**src/rtl/alu593_exec_unit.sv**
```systemverilog
// ALU593 execution unit: accepts one op per start while idle and returns a 16-bit result with a done pulse.
// Latency is 1 cycle, or 9 for mul and 10 for sp_func1 (iterative shift-add); start while busy is dropped.
module alu593_exec_unit #(
    parameter int DATA_W = 8,
    parameter int RES_W  = 16
) (
    input  logic              clk,
    input  logic              reset_n,
    input  logic              start,
    input  logic [3:0]        op,
    input  logic [DATA_W-1:0] A,
    input  logic [DATA_W-1:0] B,
    output logic              busy,
    output logic              done,
    output logic [RES_W-1:0]  result,
    output logic              err
);
    localparam int CNT_W = $clog2(DATA_W) + 1;

    localparam logic [3:0] OP_NOP   = 4'd0;
    localparam logic [3:0] OP_ADD   = 4'd1;
    localparam logic [3:0] OP_AND   = 4'd2;
    localparam logic [3:0] OP_XOR   = 4'd3;
    localparam logic [3:0] OP_MUL   = 4'd4;
    localparam logic [3:0] OP_SPF1  = 4'd5;
    localparam logic [3:0] OP_SPF2  = 4'd6;
    localparam logic [3:0] OP_SPF3  = 4'd7;
    localparam logic [3:0] OP_LOAD  = 4'd8;
    localparam logic [3:0] OP_STORE = 4'd9;
    localparam logic [3:0] OP_NOP1  = 4'd15;

    typedef enum logic [1:0] {S_IDLE, S_EXEC1, S_MULT, S_ACCUM} state_t;

    state_t             state_q;
    logic [3:0]         op_q;
    logic [DATA_W-1:0]  a_q, b_q, stor_q, mplier_q;
    logic [RES_W-1:0]   mcand_q, prod_q, result_q;
    logic [CNT_W-1:0]   cnt_q;
    logic               busy_q, done_q, err_q;

    logic [RES_W-1:0]   exec_res_d;
    logic               exec_err_d, exec_keep_d;
    logic [RES_W-1:0]   a_ext, b_ext;

    assign a_ext = RES_W'(a_q);
    assign b_ext = RES_W'(b_q);

    // Single-cycle ops; subtraction wraps at RES_W so a borrow sign-extends naturally.
    always_comb begin
        exec_res_d  = '0;
        exec_err_d  = 1'b0;
        exec_keep_d = 1'b0;
        case (op_q)
            OP_NOP, OP_NOP1: exec_keep_d = 1'b1;
            OP_ADD:          exec_res_d  = a_ext + b_ext;
            OP_AND:          exec_res_d  = a_ext & b_ext;
            OP_XOR:          exec_res_d  = a_ext ^ b_ext;
            OP_SPF2:         exec_res_d  = a_ext - b_ext;
            OP_SPF3:         exec_res_d  = {b_q, a_q};
            OP_LOAD:         exec_res_d  = RES_W'(stor_q);
            OP_STORE:        exec_res_d  = a_ext;
            default:         exec_err_d  = 1'b1;
        endcase
    end

    always_ff @(posedge clk or negedge reset_n) begin
        if (!reset_n) begin
            state_q  <= S_IDLE;
            op_q     <= '0;
            a_q      <= '0;
            b_q      <= '0;
            stor_q   <= '0;
            mplier_q <= '0;
            mcand_q  <= '0;
            prod_q   <= '0;
            cnt_q    <= '0;
            result_q <= '0;
            busy_q   <= 1'b0;
            done_q   <= 1'b0;
            err_q    <= 1'b0;
        end else begin
            done_q <= 1'b0;
            err_q  <= 1'b0;
            case (state_q)
                S_IDLE: begin
                    if (start) begin
                        op_q   <= op;
                        a_q    <= A;
                        b_q    <= B;
                        busy_q <= 1'b1;
                        if (op == OP_MUL || op == OP_SPF1) begin
                            state_q  <= S_MULT;
                            mcand_q  <= RES_W'(A);
                            mplier_q <= B;
                            prod_q   <= '0;
                            cnt_q    <= '0;
                        end else begin
                            state_q <= S_EXEC1;
                        end
                    end
                end
                S_EXEC1: begin
                    done_q  <= 1'b1;
                    err_q   <= exec_err_d;
                    busy_q  <= 1'b0;
                    state_q <= S_IDLE;
                    if (!exec_keep_d) result_q <= exec_res_d;
                    if (op_q == OP_STORE) stor_q <= a_q;
                end
                S_MULT: begin
                    // One multiplier bit per cycle, then one extra cycle to publish or accumulate.
                    if (cnt_q == CNT_W'(DATA_W)) begin
                        if (op_q == OP_MUL) begin
                            result_q <= prod_q;
                            done_q   <= 1'b1;
                            busy_q   <= 1'b0;
                            state_q  <= S_IDLE;
                        end else begin
                            state_q <= S_ACCUM;
                        end
                    end else begin
                        if (mplier_q[0]) prod_q <= prod_q + mcand_q;
                        mcand_q  <= mcand_q << 1;
                        mplier_q <= mplier_q >> 1;
                        cnt_q    <= cnt_q + 1'b1;
                    end
                end
                S_ACCUM: begin
                    result_q <= prod_q + RES_W'(stor_q);
                    done_q   <= 1'b1;
                    busy_q   <= 1'b0;
                    state_q  <= S_IDLE;
                end
                default: state_q <= S_IDLE;
            endcase
        end
    end

    assign busy   = busy_q;
    assign done   = done_q;
    assign err    = err_q;
    assign result = result_q;
endmodule
```
**config.mk**
```make
export PLATFORM = asap7
export DESIGN_NAME = alu593_exec_unit
export DESIGN_NICKNAME = d
export VERILOG_FILES = /design/src/rtl/alu593_exec_unit.sv
export SDC_FILE = /design/constraint.sdc
export NUM_CORES = 1
export LEC_CHECK = 0
export BUFFER_PORTS_ARGS = -buffer_cell BUFx2_ASAP7_75t_R
export CORE_ASPECT_RATIO = 1.1
export CORE_MARGIN = 2
export CORE_UTILIZATION = 62
export CORNER = BC
export CTS_CLUSTER_DIAMETER = 40
export DETAILED_ROUTE_END_ITERATION = 10
export HOLD_SLACK_MARGIN = 8.0
export PLACE_DENSITY = 0.83
export SLEW_MARGIN = 15
export SYNTH_ARGS = -nofsm -noshare
export SYNTH_HDL_FRONTEND = slang
export SYNTH_SLANG_ARGS = --single-unit
```
**constraint.sdc**
```tcl
# times in ps, capacitances in fF
create_clock -name clk -period 351 [get_ports clk]
set_input_delay 35.1 -clock clk [delete_from_list [all_inputs] [get_ports clk]]
set_output_delay 35.1 -clock clk [all_outputs]
set_load 10 [all_outputs]
```
### Word-level counts from Yosys, hierarchy flattened

Cells that the tools add are included.

* bits of input ports: 23
* logic and storage cells: 94
* output and inout bits: 19
* bits in registers: 93

* equality and inequality tests: 22
* reductions and logical operators: 15
* $add $sub $neg: 5
* muxes and demuxes: 37
* bitwise logic cells: 2

Operator list (number)
* 2-to-1 mux 16 bit: 10
* case mux 16 bit (7 select lines): 1
* case mux 16 bit (2 select lines): 2
* case mux 16 bit (3 select lines): 1
* 2-to-1 mux 8 bit: 3
* equality test 4 x 3 -> 1 bit (second input constant): 5
* adder 16 bit: 1
* adder 16 x 8 -> 16 bit: 1
* equality test 4 bit (second input constant): 4
* case mux 8 bit (2 select lines): 1
* inequality test 2 bit (second input constant): 7
* 2-to-1 mux 4 bit: 3
* adder 8 x 8 -> 9 bit: 1
* OR reduction 9 bit: 1
* subtractor 8 x 8 -> 9 bit: 1
* bitwise AND 8 bit: 1
* equality test 4 x 2 -> 1 bit (second input constant): 2
* 2-to-1 mux 1 bit: 8
* 2-to-1 mux 2 bit: 4
* case mux 4 bit (2 select lines): 1
* AND reduction 4 bit: 2
* XOR 8 bit: 1
* case mux 2 bit (3 select lines): 1
* AND reduction 2 bit: 3
* 14 further kinds: 16

### Depth between registers and ports, before layout

Gate-level depths: netlist of run 1.

* depth after elaboration: 5
* depth in mapped cells: 11

### Worst setup path before layout of run 1

OpenSTA, ideal clock, no wires.

* path type: register to register
* start point: register prod_q[1]
* end point: register result_q[14], in the netlist result[14]
* arrival: 267.1 ps
* required time: 336.1 ps
* library setup time: 14.9 ps
* cell stages (with the launch flop): 10
* setup slack: 69.0 ps
* cell sequence: DFFASRHQNx1 INVx1 FAx1 MAJx2 AO211x2 AO32x1 OR5x1 NOR2x1 XNOR2x2 OA222x2

* word-level cells in the longest chain between the ends: 2

RTL lines
* start: declaration: line 37 `logic [RES_W-1:0] mcand_q, prod_q, result_q;`
* start signal: assignment: line 122 `if (mplier_q[0]) prod_q <= prod_q + mcand_q;`
* adder 16 x 8 -> 16 bit: line 129 `result_q <= prod_q + RES_W'(stor_q);`
* case mux 16 bit (3 select lines): line 84 `case (state_q)`
* end signal: assignment: line 107 `if (!exec_keep_d) result_q <= exec_res_d;`
* end signal: assignment: line 114 `result_q <= prod_q;`
* end signal: assignment: line 129
* end: declaration: line 37

No other way between the ends.
A chain may end at the register's enable or synchronous reset.

### Worst setup path after layout of run 1

Same ends and word-level chain as after synthesis.

==> results of run 1 <==
state kept, by name, indices dropped and copies added, names as in the netlist:
| name | count |
|---|---|
| b_q | 8 |
| a_q | 8 |
| prod_q | 16 |
| mplier_q | 8 |
| busy | 1 |
| stor_q | 8 |
| cnt_q | 4 |
| state_q | 2 |
| done | 1 |
| err | 1 |
| op_q | 4 |
| result | 16 |
| mcand_q | 16 |
through the flow:
step / utilization, % / hold WS, ps / cell area, sq um / setup slack (ps)
after CTS: 68.61 / 8.202 / 115.0 / 49.96
after global placement: 67.06 / 38.41 / 112.4 / 60.96
after detailed placement: 67.06 / 38.61 / 112.4 / 54.50
after global routing: 68.78 / 8.063 / 115.3 / 41.24
after floorplan: - / 18.20 / 110.9 / 68.98
final: 68.78 / 11.34 / 115.3 / 48.63
critical path: stages (launching register included):
cell         delay [ps]
DFFASRHQNx1          54
INVx1                27
FAx1                 28
MAJx2                28
AO211x2              18
AO32x1               29
OR5x1                43
NOR2x1               13
XNOR2x2              23
OA222x2              25
report_power, final:
group | switching [mW] | internal [mW]
Sequential | 0.351 | 0.634
Clock | 0.134 | 0.123
Combinational | 1.14 | 1.08
Total | 1.63 | 1.83
metal layers:
layer	vias to the layer above	share of wire (%)
M7	-	0
M4	47	13
M3	619	51
M5	0	2.5
M2	4352	33
M6	0	0
M1	2886	-
cell usage in the layout (no fill, tap or decap), types with 6 or more instances in the layout:
cell,n
AND2x2,36
AND3x1,22
AND4x1,12
AO21x1,49
AO221x1,19
AO22x1,13
AO32x1,7
AOI21x1,18
BUFx2,57
BUFx3,8
BUFx4,9
DFFASRHQNx1,93
INVx1,87
MAJx2,20
NAND2x1,45
NOR2x1,31
NOR3x1,6
OA211x2,21
OA21x2,41
OA222x2,10
OA22x2,10
OAI21x1,27
OAI22x1,10
OR2x2,24
OR3x1,36
OR4x1,12
TIEHIx1,93
XNOR2x2,33
XOR2x2,17
worst min path at each step:
stage                 from     endpoint  slack [ps]  depth (start not counted)
2_1_floorplan      reset_n       a_q[0]          18                          0
3_3_place_gp   mplier_q[3]  mplier_q[3]          38                          1
3_5_place_dp     result[1]    result[1]          39                          1
4_1_cts               A[2]       a_q[2]           8                          3
5_1_grt               B[1]       b_q[1]           8                          3
6_report              B[6]       b_q[6]          11                          3
cell families (layout without fill, tap and decap cells):
kind of cell               Yosys count  after routing  share of synthesized area, %
other                                1             93                       0.04094
xor gates and xnor gates            53             53                         7.997
AOI/OAI and AO/OA                  241            241                         27.27
and+or+nand+nor                    232            232                         20.02
buffers and inverters              156            168                         8.461
DFF                                 93             93                         33.00
adders and majority gates           24             24                         3.221
what timing repair did:
action / 4_1_cts / 5_1_grt
hold endpoints to repair: 10 / 17
resized for setup: 0 / 0
hold buffers: 10 / 4
layout make-up:
type                       count  area [sq um]
multi-input combinational    550         62.50
fill                         880         52.34
sequential                    93         35.25
timing repair buffer          64         4.855
tie                           93         4.068
inverter                      88         3.864
tap                          100         2.916
clock buffer                  14         1.706
clock inverter                 2        0.1604
==> results.yml, run 1 <==
logic_synthesis:
  netlist_area_sq_um: 106.8
  number_of_cells_produced_by_synthesis: 800
  yosysSeqAreaShare_pct: 33.00
  post_synth_main_area_contributors: "DFFASRHQNx1 (33%), XNOR2x2 (5.0%), BUFx2 (4.0%), AO21x1 (4.0%), OA21x2 (3.9%)"
  synth_top_cells_by_count: "DFFASRHQNx1 (93), INVx1 (87), BUFx2 (59)"
  synthArstFlopShare_pct: 100.0
  yosysMostFrequentCell: "DFFASRHQNx1"
  post-synth-top-area-cell: "DFFASRHQNx1"
  yosys_register_bits: 93
  number_of_warnings_printed_during_yosys_synthesis: 1
  ys_types: 44
  synth_largest_type_area_fraction_pct: 33.00
  post_synth.cell_area_avg_sq_um: 0.1336
  synth_top_flop_cell: "DFFASRHQNx1"
power:
  vdd.ir_drop.worst_mv: 8.361
  cellLeakagePower_nw: 60.45
  report.power.total_mw: 3.460
  power_per_cell_area_nw_per_um2: 30000
setup_path:
  cp.required_ps: 388
  rrSetupSlack_ps: 49
  worst_ep_arrival_time_ps: 339
  reg2reg_to: "result[14]"
  critical_path.endpoint: "result[14]"
  ff2ff_path_depth: 9
  critical_path.reg2reg.startpoint: "prod_q[1]"
  worst_setup_sp_type: "flop"
  endpoint_kind: "flop"
  critical_path.max_fanout: 6
  setup.worst_path.start: "prod_q[1]"
  setup.worst_path.class: "reg -> reg"
routing:
  totalWireLength_um: 2283
  detailedRoute.firstIterationViolations: 227
  detail_route.first_pass.iterations: 4
  m3_wirelength_um: 1175
  via_per_inst: 7.873
  drtAntennaViolNets: 0
  route.m4.wl_um: 293
  wirelength_m2_um: 756
  routed_wire_length_per_instance_um: 2.274
  num_vias: 7904
  remaining_drc_errors: 0
placed_design:
  dp_cells: 974
  place_congestion: 0.6129
  port_buffers: 41
  place_hpwl_um: 1738
worst_hold_path:
  min_path_type: "in -> reg"
clock_network:
  worstSkewPairLatency_ps: 49
  cts_buffers: 9
  cts_tree: "done"
  h-tree-depth: 3
  cts.repair_timing.setup_buffer_count: 0
  root_buffer: "BUFx4"
  clock-sinks: 93
  cts-root-to-sink-buffers: 2
  worst_setup_hold_path_clk_slew_ps: 20
finish:
  final_std_cells_w_o_fill: 1004
  layout-drive-gt1-share_pct: 33.19
  antenna-diode-count: 0
  final_net_count: 926
  areaGrowthSynthToFinish_pct: 7.943
floorplan:
  core_area_sq_um: 167.7
  rows: 50
  dieArea_sq_um: 293.5
  initial_utilization_pct: 63.72
  floorplan.io_pins: 42
  die_width_um: 16.52
  dieHeight_um: 17.77
outcome:
  outcome: "finished clean"
grt:
  via_count_of_the_first_global_routing_pass: 7005
  groute.layer.m4.usage_pct: 2.206
  grt_overflow: 0
  global_route_wire_length_before_repair_um: 3569
  global_route.usage.total_pct: 9.298
  m3_grt_util_pct: 19.35
  grt_start_max_net_pins: 94
  grt_util_m2_pct: 21.13
  gr-max-usage-layer: "M2"
timing:
  timing_max_transition_violations_final: 0
  clock.fmax_mhz: 3307
  totalNegativeSetupSlack_ps: 0
  setup_viol: 0
  rsz0062_at_grt: "no"
  final_period_minus_worst_setup_slack_ps: 302.4
  headroom_to_the_max_slew_limit_pct: 37.75
  worst_pin_slew_ps: 199.2
  finalCritPeriodShare_pct: 86.15
  finalHoldViolations: 0
  clock_skew_ps: 3.325
run:
  drv_cap: 0
Note: power is estimated with default switching activity, not from simulation.
==> inputs of run 2 (changes only) <==
--- a/config.mk
+++ b/config.mk
@@ -5,7 +5,7 @@
 export SDC_FILE = /design/constraint.sdc
 export NUM_CORES = 1
 export LEC_CHECK = 0
-export BUFFER_PORTS_ARGS = -buffer_cell BUFx2_ASAP7_75t_R
+export BUFFER_PORTS_ARGS = -buffer_cell BUFx3_ASAP7_75t_R
 export CORE_ASPECT_RATIO = 1.1
 export CORE_MARGIN = 2
 export CORE_UTILIZATION = 62
==> results.yml, run 2 (synthesis results as in run 1) <==
power:
  power_per_cell_area_nw_per_um2: 29700
  cellLeakagePower_nw: 61.76
  vdd.ir_drop.worst_mv: 8.955
routing:
  detailedRoute.firstIterationViolations: 248
  remaining_drc_errors: 0
  num_vias: 8124
  detail_route.first_pass.iterations: 4
  via_per_inst: 7.996
  drtAntennaViolNets: 0
  totalWireLength_um: 2337
  routed_wire_length_per_instance_um: 2.300
setup_path:
  endpoint_kind: "flop"
  reg2reg_to: "result[14]"
  worst_setup_sp_type: "flop"
  critical_path.reg2reg.startpoint: "prod_q[1]"
  worst_path_max_stage_delay_ps: 55
  worst-path-stages: 9
  setup.worst_path.start: "prod_q[1]"
  critPathSlowestCell: "DFFASRHQNx1"
  setup.worst_path.class: "reg -> reg"
  cp_cell_instances: "INVx1 -> FAx1 -> MAJx2 -> AO211x2 -> AO32x1 -> OR5x1 -> NOR2x1 -> XNOR2x2 -> OA222x2"
  worstPathBufferInverterCount: 1
  critical_path.max_fanout: 6
  rrSetupSlack_ps: 50
  worst_ep_arrival_time_ps: 338
  cp.required_ps: 388
  critical_path.endpoint: "result[14]"
  ff2ff_path_depth: 9
  worst_path_top_cell_family_by_delay: "compound AO/OA/AOI/OAI gates"
clock_network:
  cts_buffers: 9
  post_cts_hold_buffer_count: 21
  clock-sinks: 93
  h-tree-depth: 3
  root_buffer: "BUFx4"
  cts_resized: 0
  worstSkewPairLatency_ps: 51
  cts_tree: "done"
  cts.repair_timing.setup_buffer_count: 0
  worst_setup_hold_path_clk_slew_ps: 23
  cts-root-to-sink-buffers: 2
timing:
  finalHoldViolations: 0
  setup_viol: 0
  finalCritPeriodShare_pct: 85.66
  rsz0062_at_grt: "no"
  totalNegativeSetupSlack_ps: 0
  final_period_minus_worst_setup_slack_ps: 300.7
  fin_hold_ws_ps: 12.77
  clock_skew_ps: 4.047
  worst_pin_slew_ps: 146.7
  timing_max_transition_violations_final: 0
  clock.fmax_mhz: 3326
  headroom_to_the_max_slew_limit_pct: 54.15
floorplan:
  die_width_um: 16.52
  floorplan.io_pins: 42
  initial_utilization_pct: 63.72
  core_area_sq_um: 167.7
  rows: 50
  dieHeight_um: 17.77
  dieArea_sq_um: 293.5
grt:
  global_route.usage.total_pct: 9.634
  grt_overflow: 0
  grt_start_max_net_pins: 56
  global_route_wire_length_before_repair_um: 3679
  via_count_of_the_first_global_routing_pass: 7129
worst_hold_path:
  min_path_type: "in -> async"
placed_design:
  place_hpwl_um: 1781
  place_congestion: 0.5994
  port_buffers: 41
  postPlaceCellArea_sq_um: 113.0
finish:
  layout.filler_cells: 844
  layout-drive-gt1-share_pct: 34.06
  antenna-diode-count: 0
  final_net_count: 938
  stdcell_area_sq_um: 116.6
  areaGrowthSynthToFinish_pct: 9.116
  layout_common_cells: "DFFASRHQNx1 (93), TIEHIx1 (93), INVx1 (87), AO21x1 (49), BUFx3 (48)"
outcome:
  outcome: "finished clean"
run:
  drv_cap: 0
run 2: layout make-up:
type | count | area, sq um | share of cell area (%)
clock inverter | 5 | 0.4228 | 0.3627
multi-input combinational | 550 | 62.50 | 53.61
tie | 93 | 4.068 | 3.489
timing repair buffer | 76 | 6.386 | 5.478
clock buffer | 11 | 1.166 | 1.000
inverter | 88 | 3.864 | 3.314
tap | 100 | 2.916 | 2.501
sequential | 93 | 35.25 | 30.24
run 2: power breakdown:
part / total [mW] / internal [mW] / leakage, nW / switching [mW]
combinational: 2.24 / 1.10 / 50.1 / 1.15
sequential: 0.989 / 0.633 / 10.5 / 0.356
clock: 0.229 / 0.0868 / 1.19 / 0.142
total: 3.46 / 1.82 / 61.8 / 1.64
run 2: worst min path at each step:
stage / startpoint / slack, ps / depth (start not counted) / endpoint
6_report: reset_n / 13 / 3 / result[14]
5_1_grt: A[0] / 13 / 4 / mcand_q[0]
4_1_cts: A[7] / 8 / 3 / a_q[7]
3_5_place_dp: result[1] / 39 / 1 / result[1]
3_3_place_gp: result[1] / 38 / 1 / result[1]
2_1_floorplan: reset_n / 18 / 0 / a_q[0]
run 2: metal layers:
metal / routed length (um) / global-route usage (%)
M7: 0 / 0
M2: 766 / 21.82
M3: 1222 / 20.16
M4: 307 / 2.615
M5: 41 / 2.117
M6: 0 / 0
run 2: worst register-to-register path, delay by kind of cell (launching register included):
family                   cells  stage delay, ps
AO/OA/AOI/OAI                3              72
adder cells (fa/ha/maj)      2              57
flip-flops                   1              55
AND/OR/NAND/NOR              2              54
buffers and inverters        1              27
XOR/XNOR                     1              22
run 2: through the flow:
stage	utilization [%]	power (mW)	std cells	setup WS, ps
2_1_floorplan	-	3.013	892	68.98
4_1_cts	69.23	3.434	1010	53.42
3_5_place_dp	67.37	3.207	973	58.05
3_3_place_gp	67.37	3.165	973	60.93
6_report	69.53	3.463	1016	50.35
5_1_grt	69.53	3.569	1016	41.49
